`src/rtl/sdram_arb_pkg.sv`:
```
`default_nettype none
// ============================================================================
// sdram_arb_pkg -- shared types and port indices for the SDRAM port arbiter
// Revision: 1.0
// ============================================================================
package sdram_arb_pkg;

    typedef enum logic [1:0] {
        IDLE    = 2'd0,
        ISSUE   = 2'd1,
        WAIT_RD = 2'd2,
        DONE    = 2'd3
    } state_t;

    localparam logic PORT_VIDEO = 1'b0;
    localparam logic PORT_CPU   = 1'b1;

endpackage
`default_nettype wire

```
`src/rtl/sdram_port_arbiter.sv`:
```
`default_nettype none
// ============================================================================
// sdram_port_arbiter -- two-port (video/CPU) arbiter for a single-command
//                       SDRAM controller, video priority with CPU starvation guard
// Revision: 1.0
// ============================================================================
module sdram_port_arbiter
    import sdram_arb_pkg::*;
#(
    parameter int ADDR_W       = 24,
    parameter int DATA_W       = 32,
    parameter int STARVE_LIMIT = 4
) (
    input  logic                clk,
    input  logic                reset_ni,

    input  logic                m0_req_i,
    input  logic                m0_we_i,
    input  logic [ADDR_W-1:0]   m0_addr_i,
    input  logic [DATA_W-1:0]   m0_wdata_i,
    input  logic [DATA_W/8-1:0] m0_wmask_i,
    output logic                m0_ack_o,
    output logic [DATA_W-1:0]   m0_rdata_o,

    input  logic                m1_req_i,
    input  logic                m1_we_i,
    input  logic [ADDR_W-1:0]   m1_addr_i,
    input  logic [DATA_W-1:0]   m1_wdata_i,
    input  logic [DATA_W/8-1:0] m1_wmask_i,
    output logic                m1_ack_o,
    output logic [DATA_W-1:0]   m1_rdata_o,

    output logic                s_valid_o,
    input  logic                s_ready_i,
    output logic                s_we_o,
    output logic [ADDR_W-1:0]   s_addr_o,
    output logic [DATA_W-1:0]   s_wdata_o,
    output logic [DATA_W/8-1:0] s_wmask_o,
    input  logic [DATA_W-1:0]   s_rdata_i,
    input  logic                s_rvalid_i,

    output logic                busy_o
);

    localparam int c_MASK_W = DATA_W / 8;
    localparam int c_CNT_W  = (STARVE_LIMIT < 1) ? 1 : $clog2(STARVE_LIMIT + 1);
    localparam logic [c_CNT_W-1:0] c_LIMIT = c_CNT_W'(STARVE_LIMIT);

    state_t                state_q,     state_d;
    logic                  grant_q,     grant_d;
    logic [c_CNT_W-1:0]    starve_cnt_q, starve_cnt_d;
    logic                  s_valid_q,   s_valid_d;
    logic                  s_we_q,      s_we_d;
    logic [ADDR_W-1:0]     s_addr_q,    s_addr_d;
    logic [DATA_W-1:0]     s_wdata_q,   s_wdata_d;
    logic [c_MASK_W-1:0]   s_wmask_q,   s_wmask_d;
    logic [DATA_W-1:0]     m0_rdata_q,  m0_rdata_d;
    logic [DATA_W-1:0]     m1_rdata_q,  m1_rdata_d;
    logic                  w_winner;

    // The "last grant was video" term only matters for STARVE_LIMIT == 0, where
    // it turns the always-saturated counter into strict alternation.
    function automatic logic pick_winner(input logic req0, input logic req1,
                                         input logic [c_CNT_W-1:0] cnt,
                                         input logic last_grant);
        if (req1 && (!req0 || (cnt == c_LIMIT && last_grant == PORT_VIDEO)))
            return PORT_CPU;
        return PORT_VIDEO;
    endfunction

    always_ff @(posedge clk) begin
        if (!reset_ni) begin
            state_q      <= IDLE;
            grant_q      <= PORT_VIDEO;
            starve_cnt_q <= '0;
            s_valid_q    <= 1'b0;
            s_we_q       <= 1'b0;
            s_addr_q     <= '0;
            s_wdata_q    <= '0;
            s_wmask_q    <= '0;
            m0_rdata_q   <= '0;
            m1_rdata_q   <= '0;
        end else begin
            state_q      <= state_d;
            grant_q      <= grant_d;
            starve_cnt_q <= starve_cnt_d;
            s_valid_q    <= s_valid_d;
            s_we_q       <= s_we_d;
            s_addr_q     <= s_addr_d;
            s_wdata_q    <= s_wdata_d;
            s_wmask_q    <= s_wmask_d;
            m0_rdata_q   <= m0_rdata_d;
            m1_rdata_q   <= m1_rdata_d;
        end
    end

    always_comb begin
        state_d      = state_q;
        grant_d      = grant_q;
        starve_cnt_d = starve_cnt_q;
        s_valid_d    = s_valid_q;
        s_we_d       = s_we_q;
        s_addr_d     = s_addr_q;
        s_wdata_d    = s_wdata_q;
        s_wmask_d    = s_wmask_q;
        m0_rdata_d   = m0_rdata_q;
        m1_rdata_d   = m1_rdata_q;
        w_winner     = pick_winner(m0_req_i, m1_req_i, starve_cnt_q, grant_q);

        unique case (state_q)
            IDLE: begin
                if (m0_req_i || m1_req_i) begin
                    grant_d   = w_winner;
                    s_valid_d = 1'b1;
                    state_d   = ISSUE;
                    if (w_winner == PORT_CPU) begin
                        s_we_d       = m1_we_i;
                        s_addr_d     = m1_addr_i;
                        s_wdata_d    = m1_wdata_i;
                        s_wmask_d    = m1_wmask_i;
                        starve_cnt_d = '0;
                    end else begin
                        s_we_d    = m0_we_i;
                        s_addr_d  = m0_addr_i;
                        s_wdata_d = m0_wdata_i;
                        s_wmask_d = m0_wmask_i;
                        if (!m1_req_i)
                            starve_cnt_d = '0;
                        else if (starve_cnt_q != c_LIMIT)
                            starve_cnt_d = starve_cnt_q + c_CNT_W'(1);
                    end
                end
            end
            ISSUE: begin
                if (s_ready_i) begin
                    s_valid_d = 1'b0;
                    state_d   = s_we_q ? DONE : WAIT_RD;
                end
            end
            WAIT_RD: begin
                if (s_rvalid_i) begin
                    if (grant_q == PORT_CPU)
                        m1_rdata_d = s_rdata_i;
                    else
                        m0_rdata_d = s_rdata_i;
                    state_d = DONE;
                end
            end
            DONE: begin
                state_d = IDLE;
            end
            default: begin
                state_d = IDLE;
            end
        endcase
    end

    assign s_valid_o  = s_valid_q;
    assign s_we_o     = s_we_q;
    assign s_addr_o   = s_addr_q;
    assign s_wdata_o  = s_wdata_q;
    assign s_wmask_o  = s_wmask_q;
    assign m0_rdata_o = m0_rdata_q;
    assign m1_rdata_o = m1_rdata_q;
    assign m0_ack_o   = (state_q == DONE) && (grant_q == PORT_VIDEO);
    assign m1_ack_o   = (state_q == DONE) && (grant_q == PORT_CPU);
    assign busy_o     = (state_q != IDLE);

endmodule
`default_nettype wire
```
`config.mk`:
```
export PLATFORM = ihp-sg13g2
export DESIGN_NAME = sdram_port_arbiter
export DESIGN_NICKNAME = d
export VERILOG_FILES = /design/src/rtl/sdram_arb_pkg.sv /design/src/rtl/sdram_port_arbiter.sv
export SDC_FILE = /design/constraint.sdc
export NUM_CORES = 1
export LEC_CHECK = 0
export BUFFER_PORTS_ARGS = -buffer_cell sg13g2_buf_2
export CAP_MARGIN = 15
export CORE_MARGIN = 20
export CORE_UTILIZATION = 35
export CTS_CLUSTER_DIAMETER = 150
export DETAILED_ROUTE_END_ITERATION = 6
export PLACE_DENSITY_LB_ADDON = 0.25
export SYNTH_ARGS = -nofsm -noshare
export SYNTH_HDL_FRONTEND = slang
export SYNTH_SLANG_ARGS = --single-unit
```
`constraint.sdc`:
```
create_clock -name clk -period 1.4 [get_ports clk]
set_clock_uncertainty 0.05 [all_clocks]
set_input_delay 0.21 -clock clk [delete_from_list [all_inputs] [get_ports clk]]
set_output_delay 0.21 -clock clk [all_outputs]
set_load 0.005 [all_outputs]
```
* Word-level counts from Yosys, hierarchy flattened *
Index checks and enable logic that the tools add are counted.

word-level totals
  bits in latches = 0
  memory bits (read-only) = 0
  memories kept = 0
  output and inout bits = 129
  logic and storage cells = 55
  register bits = 132
  bits in writable memories = 0
  input bits = 160

operators by class
  reductions and logical operators = 16
  bitwise logic cells = 1
  divide/modulo/power cells = 0
  $add $sub $neg = 1
  $lt $le $gt $ge = 0
  shifts and indexed selects = 0
  $mul = 0
  eq/ne operators = 9
  mux-type cells = 18

operators with widths
  kind                                                  number
  two-way mux 32 bit                                    1
  two-way mux 24 bit                                    1
  AND reduction 3 bit                                   5
  two-way mux 3 bit                                     3
  case mux 2 bit (4 select lines)                       1
  two-way mux 1 bit                                     7
  two-way mux 2 bit                                     3
  != test 2 bit (second input constant)                 3
  equality test 2 bit (second input constant)           2
  logical AND 1 bit                                     4
  two-way mux 4 bit                                     1
  nonzero test 2 bit                                    2
  adder 3 x 1 -> 3 bit (second input constant)          1
  equality test 3 bit (second input constant)           1
  != test 3 x 1 -> 1 bit (second input constant)        1
  != test 3 bit (second input constant)                 1
  equality test 2 x 1 -> 1 bit (second input constant)  1
  zero test 2 bit                                       1
  logical OR 1 bit                                      2
  case mux 1 bit (2 select lines)                       1
  AND reduction 2 bit                                   1
  zero test 1 bit                                       1
  NOT 1 bit                                             1

* Longest topological paths before layout *
Gate-level depths: netlist of the first run.

  depth after elaboration = 8
  depth in mapped cells = 8
  mapped depth without buffers = 5

* Least setup slack after synthesis of the first run *
OpenSTA, ideal clock, no wires.

  kind = reg-to-reg
  from = reg grant_q
  to = reg s_addr_q[0] (netlist: s_addr_o[0])
  stages on the path, launching flop included = 8
  arrival time = 857 ps
  setup time = 131 ps
  path buffers = 3
  slack = 362 ps
  period minus slack after synthesis = 1038 ps
  required time = 1219 ps
  cell sequence = dfrbpq_1 -> buf_8 -> or2_1 -> o21ai_1 -> and3_1 -> buf_8 -> buf_8 -> a221oi_1

between the ends
  word-level cells in the longest chain between the ends = 7

RTL lines
  element                     RTL line                   RTL
  start: declaration          sdram_port_arbiter.sv:50   logic grant_q, grant_d;
  start signal: assignment    sdram_port_arbiter.sv:85   grant_q <= grant_d;
  NOT 1 bit (no source line)  n/a
  logical AND 1 bit           sdram_port_arbiter.sv:66   if (req1 && (!req0 || (cnt == c_LIMIT && last_grant == PORT_VIDEO)))
  logical OR 1 bit            sdram_port_arbiter.sv:66
  logical AND 1 bit           sdram_port_arbiter.sv:66
  two-way mux 1 bit           sdram_port_arbiter.sv:66
  two-way mux 1 bit           sdram_port_arbiter.sv:68   return PORT_VIDEO;
  two-way mux 24 bit          sdram_port_arbiter.sv:116  if (w_winner == PORT_CPU) begin
  end signal: assignment      sdram_port_arbiter.sv:89   s_addr_q <= s_addr_d;
  end: declaration            sdram_port_arbiter.sv:54   logic [ADDR_W-1:0] s_addr_q, s_addr_d;

No other way between the ends.
A chain may end at the register's enable or synchronous reset.

* Final worst setup path of the first run *
  from = reg grant_q
  to = out m0_ack_o

between the ends
  word-level cells in the longest chain between the ends = 2

RTL lines
  element                     RTL line                   RTL
  NOT 1 bit (no source line)  n/a
  logical AND 1 bit           sdram_port_arbiter.sv:165  assign m0_ack_o = (state_q == DONE) && (grant_q == PORT_VIDEO);
  end: declaration            sdram_port_arbiter.sv:22   output logic m0_ack_o,

No other way between the ends.

==> run summary, run 1 <==
TritonCTS Sinks -> 132
largest net degree at the start of global routing -> 17
Max clock buf depth -> 3
initial antenna violation count -> 0
vias in the first global route -> 7418
Compound-Gate Fraction of Synth Area -> 22.95%
setup TNS -> 0 ns
leakage -> 999.1 nW
Avg Inst Size Synth -> 17.38 µm²
Routed WL per cell -> 26.72 µm
maximum VDD drop -> 0.01237 V
Worst-Skew Late Latency -> 0.36 ns
GRT Util Overall -> 9.454%
layout cell share with drive strength beyond 1 -> 27.69%
layout net count -> 1494
Area growth syn-to-layout -> 63.50%
Flop pwr share -> 47.8%
total gr overflow -> 0
Synth cell types -> 26
r2r worst-path depth -> 8
failing checks -> fanout limit
CTS HTree Levels -> 5
max-cap violations -> 0
Post-DRT Antenna Nets -> 0
Reg2Reg Capture Point -> s_wdata_o[31]$_SDFFE_PN0P_
tap cells -> 0
internal power -> 9.475 mW
Pins Over Slew Limit -> 0
fin crit share -> 92.78%
core area -> 32410 µm²
RSZ-0062 raised after global routing -> no
pwr dens -> 603.2 nW/µm²
Worst Path Arrival -> 1.04 ns
sequential area share after synthesis -> 55.20%
critical path launch point type -> register
CTS clock-pin slew for the worst setup and hold paths -> 0.02 ns
drt first pass iters -> 5
combinational power share -> 10.8%
leading cell type in the layout, fill and taps excluded -> buf_2
# setup viols final -> 0
num rows -> 47
synthesized cell area -> 11720 µm²
die height -> 223.0 µm
Hold Vio Cnt, Final -> 0
Critical Path Fanout Max -> 8
CP Capture Point -> m0_ack_o
TritonCTS clock tree -> built
WL Metal4 -> 1.080 mm
Initial DRC Count -> 340
Initial Util -> 36.15%
FMAX -> 769.8 MHz
Metal3 Wirelength -> 16.27 mm
die area -> 49710 µm²
Design Power -> 11.55 mW
Ys Warns -> 1
Inserted Clock Buffers -> 49
Final Core Density -> 59.11%
Reg2Reg Setup Slack -> 0.11 ns
Tightest Hold Check Type -> in2reg
CP Class -> reg2out
worst slack at placement -> 0.05504 ns
Metal2 wire length -> 18.33 mm
IO buf count -> 288
Simple-Gate Fraction of Synth Area -> 6.675%
hpwl dp -> 25.19 mm
WP data required -> 1.14 ns
hold slack final -> 0.02537 ns
final worst slack -> 0.1010 ns
commonest non-fill, non-tap cells in the layout -> buf_2, dlygate4sd3_1, tiehi
post-synthesis mux area share -> 0.1549%
fin crit period -> 1.299 ns
Tightest Pin Transition -> 0.2093 ns
relative slew slack -> 91.65%
largest family of logic cells by synthesized area -> compound AO/OA/AOI/OAI gates
Via density -> 5.271
Root Buffer Master -> buf_8
crit end category -> output pin
worst flop-to-flop path startpoint -> state_q[0]$_SDFFE_PN0P_
Yosys reg bits -> 132
Psw -> 2.078 mW
status -> finished, violations left
sw frac -> 17.98%
Inserted Diodes -> 0
io pins -> 289
highest metal used -> Metal5
post-synthesis xor/xnor area fraction -> 0%
Die Wd -> 223.0 µm
# DRC -> 0
Vias -> 7042
worst setup path startpoint -> grant_q$_SDFFE_PN0P_
max-fanout violation count -> 1
Post-Route WL -> 35.70 mm
Post-Synthesis Cells -> 674
global-route wire length before repair -> 53.04 mm
clock share of power -> 41.5%
Final Wtd Congestion -> 0.6080
-- cell usage after synthesis (all sizes together) --
cell type,n,area [µm²]
a21oi,70,635.0
a221oi,62,899.9
a22oi,1,10.85
and2,1,9.072
and3,4,50.80
buf,58,1061
dfrbpq,132,6467
inv,126,691.3
mux2,1,18.14
nand2,70,508.0
nand2b,4,36.29
nand3,1,9.072
nand3b,4,50.80
nand4,1,10.89
nor2,8,68.95
nor3,1,9.072
nor4,1,10.89
o21ai,126,1143
or2,2,18.14
tiehi,1,7.258
-- worst min path at each step --
stage                                    start                          to  cells past startpoint
floorplan               s_valid_o$_SDFFE_PN0P_      s_valid_o$_SDFFE_PN0P_                      2
global placement        s_valid_o$_SDFFE_PN0P_      s_valid_o$_SDFFE_PN0P_                      2
finish                                m1_req_i        grant_q$_SDFFE_PN0P_                      3
detailed placement  m0_rdata_o[6]$_SDFFE_PN0P_  m0_rdata_o[6]$_SDFFE_PN0P_                      2
CTS                                   m1_req_i        grant_q$_SDFFE_PN0P_                      3
global route                          m1_req_i        grant_q$_SDFFE_PN0P_                      3
-- sequential cells by signal (all words and copies together) (netlist names), 2 cells and up --
register	cells
s_wmask_o	4
s_wdata_o	32
m1_rdata_o	32
starve_cnt_q	3
state_q	2
s_addr_o	24
m0_rdata_o	32
-- area by class of cell --
type / instances / area [µm²]
Fill cell: 1663 / 13250
Clock inverter: 4 / 21.77
Multi-Input combinational cell: 357 / 3495
Inverter: 126 / 691.3
Clock buffer: 49 / 1504
Timing Repair Buffer: 536 / 6015
Sequential cell: 132 / 6470
Tie cell: 132 / 958.0
-- routing by layer --
layer / vias up / global-route usage, %
Metal1: 3593 / -
Metal2: 3237 / 22.81
Metal3: 210 / 15.62
Metal4: 2 / 0.1338
Metal5: - / 0
-- through the flow --
step	cells	instance area, µm²
6_report	1336	19150
5_1_grt	1336	19150
4_1_cts	1333	19100
3_5_place_dp	1126	15040
3_3_place_gp	1126	15040
2_1_floorplan	805	12670
-- cell families after synthesis --
family / Yosys count
AO/OA/AOI/OAI: 259
buffers and inverters: 184
AND/OR/NAND/NOR: 97
flip-flops: 132
other: 1
multiplexers: 1
-- power by group through the flow --
stage	logic (mW)	clock network (mW)	registers, mW
5_1_grt	1.36	5.07	5.53
3_3_place_gp	0.921	0	5.55
4_1_cts	1.20	4.85	5.51
6_report	1.25	4.79	5.52
2_1_floorplan	0.560	0	5.53
3_5_place_dp	0.924	0	5.55
-- critical path, cell delays in order (launching register included) --
cell      delay (ns)
dfrbpq_2        0.18
buf_8           0.09
inv_1           0.05
buf_1           0.12
and3_1          0.14
buf_2           0.09
-- repair_timing --
item	CTS	global route
hold endpoints to repair	125	0
hold buffers	154	0
gates resized for setup	4	7
endpoints found under the setup margin	1	57
setup buffers	0	3
pin swaps	0	1
gates cloned	0	0
No activity file was read; power rests on OpenSTA's default activity.
==> inputs of run 2 (changes only) <==
--- a/config.mk
+++ b/config.mk
@@ -5,12 +5,12 @@
 export SDC_FILE = /design/constraint.sdc
 export NUM_CORES = 1
 export LEC_CHECK = 0
-export BUFFER_PORTS_ARGS = -buffer_cell sg13g2_buf_2
 export CAP_MARGIN = 15
 export CORE_MARGIN = 20
 export CORE_UTILIZATION = 35
 export CTS_CLUSTER_DIAMETER = 150
 export DETAILED_ROUTE_END_ITERATION = 6
+export DONT_BUFFER_PORTS = 1
 export PLACE_DENSITY_LB_ADDON = 0.25
 export SYNTH_ARGS = -nofsm -noshare
 export SYNTH_HDL_FRONTEND = slang
==> run summary, run 2 (synthesis results as in run 1) <==
failing checks -> fanout limit
Max clock buf depth -> 3 (unchanged)
number of fill cells in the layout -> 1733 (+4.2%)
maximum VDD drop -> 0.01133 V (-8.5%)
critical path launch point type -> register
IO buf count -> 0 (-100%)
Tightest Hold Check Type -> in2reg
core area -> 32410 µm² (unchanged)
initial antenna violation count -> 0 (unchanged)
setup TNS -> 0 ns (unchanged)
layout net count -> 1205 (-19%)
layout cell share with drive strength beyond 1 -> 8.023% (-20 points)
relative slew slack -> 70.79% (-21 points)
leakage -> 1136 nW (+14%)
Design Power -> 11.25 mW (-2.6%)
commonest non-fill, non-tap cells in the layout -> dlygate4sd3_1, dfrbpq_1, tiehi
global-route wire length before repair -> 47.75 mm (-10%)
Inserted Diodes -> 0 (unchanged)
Hold Vio Cnt, Final -> 0 (unchanged)
io pins -> 289 (unchanged)
die area -> 49710 µm² (unchanged)
Routed WL per cell -> 31.84 µm (+19%)
Via density -> 5.853 (+11%)
worst slack at placement -> 0.06190 ns (+0.006859 ns)
Post-DRT Antenna Nets -> 0 (unchanged)
max-cap violations -> 0 (unchanged)
Final Wtd Congestion -> 0.6126 (+0.76%)
vias in the first global route -> 6329 (-15%)
# setup viols final -> 0 (unchanged)
die height -> 223.0 µm (unchanged)
# DRC -> 0 (unchanged)
TritonCTS Sinks -> 132 (unchanged)
Area growth syn-to-layout -> 41.83%
FMAX -> 779.3 MHz (+1.2%)
fin crit share -> 91.65% (-1.1 points)
final worst slack -> 0.1169 ns (+0.01583 ns)
Worst-Skew Late Latency -> 0.37 ns (about the same)
Post-Route WL -> 33.33 mm (-6.6%)
total gr overflow -> 0 (unchanged)
Die Wd -> 223.0 µm (unchanged)
CP Class -> reg2out
RSZ-0062 raised after global routing -> no
drt first pass iters -> 4 (-1)
TritonCTS clock tree -> built
status -> finished, violations left
max-fanout violation count -> 3 (+2)
Area after DPL -> 12400 µm² (-18%)
Initial DRC Count -> 310 (-8.8%)
pwr dens -> 677.2 nW/µm² (+12%)
Tightest Pin Transition -> 0.7325 ns (+0.5232 ns)
hpwl dp -> 22.82 mm (-9.4%)
Inserted Clock Buffers -> 49 (unchanged)
Vias -> 6128 (-13%)
leading cell type in the layout, fill and taps excluded -> dlygate4sd3_1
GRT Util Overall -> 8.702% (-0.75 points)
crit end category -> output pin
multi-input combinational cell area -> 3493 µm² (about the same)
CTS HTree Levels -> 5 (unchanged)
Critical Path Fanout Max -> 8 (unchanged)
Worst Path Arrival -> 1.02 ns (-0.02 ns)
tap cells -> 0 (unchanged)
Initial Util -> 36.15% (unchanged)
Final Core Density -> 51.28% (-7.8 points)
fin crit period -> 1.283 ns (-0.01583 ns)
num rows -> 47 (unchanged)
WP data required -> 1.14 ns (about the same)
register area -> 6467 µm² (about the same)
Pins Over Slew Limit -> 0 (unchanged)
CTS clock-pin slew for the worst setup and hold paths -> 0.03 ns (about the same)
largest net degree at the start of global routing -> 63 (+46)
Root Buffer Master -> buf_8
Post-Layout Inst Area -> 16620 µm² (-13%)
## run 2: changes by cell type in the layout (fill, tap and decap cells not counted), moves of 2 or more
cell and change:
buf_2 -281, buf_1 -12, dlygate4sd3_1 +8, buf_4 -5
dfrbpq_1 +2, dfrbpq_2 -2
## run 2: power breakdown
| part | switching (mW) | internal, mW |
|---|---|---|
| Sequential | 0.155 | 5.42 |
| Clock | 1.38 | 3.39 |
| Combinational | 0.448 | 0.457 |
| Total | 1.98 | 9.27 |
## run 2: final cells by class
| type | count | share of cell area (%) |
|---|---|---|
| flip-flops and latches | 132 | 38.92 |
| inverters | 126 | 4.160 |
| tie cells | 132 | 5.765 |
| repair buffers | 247 | 20.95 |
| clock inverters | 4 | 0.1310 |
| multi-input cells | 357 | 21.02 |
| clock buffers | 49 | 9.052 |
## run 2: per-stage QoR
step           std cells  hold slack [ns]
6_report            1047          0.02367
5_1_grt             1047          0.02221
4_1_cts             1039          -0.1158
3_5_place_dp         827           0.2691
3_3_place_gp         827           0.2657
2_1_floorplan        805           0.2355
## run 2: what timing repair did
| action | in CTS | in global routing |
|---|---|---|
| pin swaps | 0 | 2 |
| endpoints found under the hold margin | 129 | 35 |
| setup buffers | 0 | 5 |
| endpoints found under the setup margin | 2 | 41 |
| resized for setup | 2 | 4 |
| hold buffers | 159 | 3 |
## run 2: final timing paths
| check | cells after the start | from | slack [ns] | endpoint |
|---|---|---|---|---|
| worst max-delay path | 4 | grant_q$_SDFFE_PN0P_ | 0.12 | m0_ack_o |
| worst min-delay path | 2 | reset_ni | 0.02 | m1_rdata_o[11]$_SDFFE_PN0P_ |
| worst max register to register | 8 | state_q[1]$_SDFFE_PN0P_ | 0.13 | s_addr_o[13]$_SDFFE_PN0P_ |
| worst min register to register | 2 | m0_rdata_o[10]$_SDFFE_PN0P_ | 0.27 | m0_rdata_o[10]$_SDFFE_PN0P_ |
## run 2: per-layer routing
metal	up-vias	track usage (%)	routed length, µm
Metal3	233	14.68	15530
Metal4	6	0.1249	1416
Metal5	-	0	62
Metal1	3002	-	-
Metal2	2887	20.59	16320
## run 2: worst max-delay path: stages, from the launching register on
cell,delay (ns)
dfrbpq_1,0.18
buf_1,0.11
inv_1,0.06
buf_2,0.13
and3_1,0.18
==> inputs of run 3 (changes only) <==
--- a/config.mk
+++ b/config.mk
@@ -6,12 +6,14 @@
 export NUM_CORES = 1
 export LEC_CHECK = 0
 export CAP_MARGIN = 15
+export CORE_ASPECT_RATIO = 0.8
 export CORE_MARGIN = 20
 export CORE_UTILIZATION = 35
 export CTS_CLUSTER_DIAMETER = 150
 export DETAILED_ROUTE_END_ITERATION = 6
 export DONT_BUFFER_PORTS = 1
 export PLACE_DENSITY_LB_ADDON = 0.25
+export SKIP_LAST_GASP = 1
 export SYNTH_ARGS = -nofsm -noshare
 export SYNTH_HDL_FRONTEND = slang
 export SYNTH_SLANG_ARGS = --single-unit
==> run summary, run 3 (synthesis results as in run 1) <==
GRT Util Overall -> 8.504% (-0.20 points)
Worst Path Arrival -> 1.48 ns (+0.46 ns)
Tightest Pin Transition -> 0.2288 ns (-0.5037 ns)
Reg2Reg Setup Slack -> 0.08 ns (-0.05 ns)
Reg2Reg Capture Point -> s_wdata_o[13]$_SDFFE_PN0P_
IO buf count -> 0 (unchanged)
leakage -> 1121 nW (-1.3%)
Inserted Clock Buffers -> 49 (unchanged)
vias in the first global route -> 6249 (-1.3%)
internal power -> 9.274 mW (about the same)
tap cells -> 0 (unchanged)
leading cell type in the layout, fill and taps excluded -> dlygate4sd3_1
TritonCTS Sinks -> 132 (unchanged)
number of fill cells in the layout -> 1752 (+1.1%)
Tightest Hold Check Type -> in2reg
CP bufs+invs -> 4 (+1)
Worst-Skew Late Latency -> 0.36 ns (about the same)
initial antenna violation count -> 0 (unchanged)
layout cell share with drive strength beyond 1 -> 8.609% (+0.59 points)
Critical Path Fanout Max -> 8 (unchanged)
# DRC -> 0 (unchanged)
Vias -> 6121 (-0.11%)
Metal3 Wirelength -> 13.85 mm (-11%)
Root Buffer Master -> buf_8
CP top delay family -> buffers and inverters
Post-Layout Inst Area -> 16740 µm² (+0.75%)
Worst Hold Launch -> reset_ni
max-fanout violation count -> 2 (-1)
sw frac -> 17.67% (+0.040 points)
total gr overflow -> 0 (unchanged)
Post-DRT Antenna Nets -> 0 (unchanged)
CP Class -> reg2reg
Area growth syn-to-layout -> 42.90%
# setup viols final -> 0 (unchanged)
drt first pass iters -> 4 (unchanged)
setup TNS -> 0 ns (unchanged)
Final Core Density -> 51.69% (+0.42 points)
Via density -> 5.791 (-1.1%)
largest net degree at the start of global routing -> 63 (unchanged)
Largest stage delay, worst path -> 0.21 ns (+0.03 ns)
io pins -> 289 (unchanged)
fin crit share -> 94.61% (+3.0 points)
FMAX -> 755.0 MHz (-3.1%)
layout net count -> 1215 (+0.83%)
Inserted Diodes -> 0 (unchanged)
Initial DRC Count -> 362 (+17%)
max-cap violations -> 0 (unchanged)
CTS clock-pin slew for the worst setup and hold paths -> 0.03 ns (about the same)
die area -> 49800 µm² (+0.18%)
worst slack at placement -> 0.08552 ns (+0.02362 ns)
Initial Util -> 36.17% (about the same)
clock share of power -> 42.4% (about the same)
cell depth of the worst hold path -> 2 (unchanged)
critical path launch point type -> register
Psw -> 1.991 mW (+0.35%)
Pins Over Slew Limit -> 0 (unchanged)
combinational power share -> 8.1% (about the same)
Critical-path top delay cell -> dfrbpq_1
core area -> 32390 µm² (about the same)
TritonCTS clock tree -> built
Final Wtd Congestion -> 0.5937 (-3.1%)
fin crit period -> 1.325 ns (+0.04138 ns)
maximum VDD drop -> 0.007050 V (-38%)
crit path cell chain -> nor2_2, inv_4, nor2_1, buf_8, buf_2, buf_4, o21ai_1, a221oi_1
Metal2 wire length -> 18.04 mm (+11%)
r2r worst-path depth -> 8 (unchanged)
WP data required -> 1.56 ns (+0.42 ns)
commonest non-fill, non-tap cells in the layout -> dlygate4sd3_1, dfrbpq_1, tiehi
WL Metal4 -> 1.700 mm (+20%)
Max clock buf depth -> 3 (unchanged)
Hold Vio Cnt, Final -> 0 (unchanged)
crit end category -> register
hpwl dp -> 23.45 mm (+2.7%)
Min-Delay Endpoint -> m1_rdata_o[2]$_SDFFE_PN0P_
Die Wd -> 244.6 µm (+9.7%)
CTS HTree Levels -> 5 (unchanged)
Design Power -> 11.27 mW (+0.12%)
status -> finished, violations left
die height -> 203.6 µm (-8.7%)
CP Depth -> 8 (+4)
worst flop-to-flop path startpoint -> state_q[0]$_SDFFE_PN0P_
pwr dens -> 672.9 nW/µm² (-0.63%)
final worst slack -> 0.07548 ns (-0.04138 ns)
global-route wire length before repair -> 47.28 mm (-0.98%)
multi-input combinational cell area -> 3489 µm² (-0.10%)
relative slew slack -> 90.88% (+20 points)
Post-Route WL -> 33.59 mm (+0.77%)
Area after DPL -> 12510 µm² (+0.95%)
Routed WL per cell -> 31.78 µm (-0.18%)
register area -> 6467 µm² (unchanged)
Flop pwr share -> 49.5% (about the same)
num rows -> 42 (-11%)
failing checks -> fanout limit
==> run 3: cell types whose count changed in the layout (fill, tap and decap cells not counted) <==
cell / previous run / this run
and3_1: 3 / 4
and3_2: 1 / 0
buf_1: 56 / 61
buf_2: 19 / 18
buf_4: 0 / 7
buf_8: 42 / 44
dlygate4sd3_1: 162 / 159
inv_1: 129 / 128
inv_2: 0 / 1
nor2_1: 4 / 5
nor2_2: 4 / 3
==> run 3: final cells by class <==
class | count | area share [%]
multi-input combinational | 357 | 20.84
clock inverter | 4 | 0.1301
sequential | 132 | 38.63
inverter | 126 | 4.140
clock buffer | 49 | 8.984
tie | 132 | 5.722
timing repair buffer | 257 | 21.56
==> run 3: power by group through the flow <==
stage	logic, mW	clock network, mW	registers [mW]
5_1_grt	0.996	5.04	5.60
4_1_cts	0.832	4.85	5.58
3_3_place_gp	0.552	0	5.62
2_1_floorplan	0.560	0	5.53
3_5_place_dp	0.556	0	5.62
6_report	0.914	4.78	5.57
==> run 3: per-stage QoR <==
stage,cells,hold slack [ns]
floorplan,805,0.2355
global placement,836,0.2658
detailed placement,838,0.2703
CTS,1041,-0.1173
global route,1057,0.001270
finish,1057,0.0002570
==> run 3: repair_timing <==
action	CTS	global route
hold endpoints to repair	129	58
gates resized for setup	2	3
pin swaps	0	1
hold buffers	150	10
setup buffers	0	6
setup endpoints to repair	1	7
==> run 3: layer usage <==
metal | track usage, % | vias to the layer above | part of all wire [%]
Metal1 | - | 3023 | -
Metal2 | 21.62 | 2860 | 54
Metal3 | 13.04 | 238 | 41
Metal4 | 0.1821 | 0 | 5.1
Metal5 | 0 | - | 0
==> run 3: how the worst max path moves through the flow <==
stage | start | endpoint | slack (ns)
after floorplan | grant_q$_SDFFE_PN0P_ | s_addr_o[0]$_SDFFE_PN0P_ | 0.36
after global placement | state_q[0]$_SDFFE_PN0P_ | s_addr_o[10]$_SDFFE_PN0P_ | 0.14
after detailed placement | reset_ni | m1_rdata_o[28]$_SDFFE_PN0P_ | 0.09
after CTS | grant_q$_SDFFE_PN0P_ | m0_ack_o | 0.09
after global routing | starve_cnt_q[1]$_SDFFE_PN0P_ | s_wdata_o[19]$_SDFFE_PN0P_ | -0.01
final | state_q[0]$_SDFFE_PN0P_ | s_wdata_o[13]$_SDFFE_PN0P_ | 0.08
==> run 3: worst reg2reg max path, stage delays in order (launching register included) <==
cell and delay [ns]:
dfrbpq_1 0.21, nor2_2 0.15, inv_4 0.06, nor2_1 0.10, buf_8 0.11, buf_2 0.13
buf_4 0.14, o21ai_1 0.09, a221oi_1 0.13
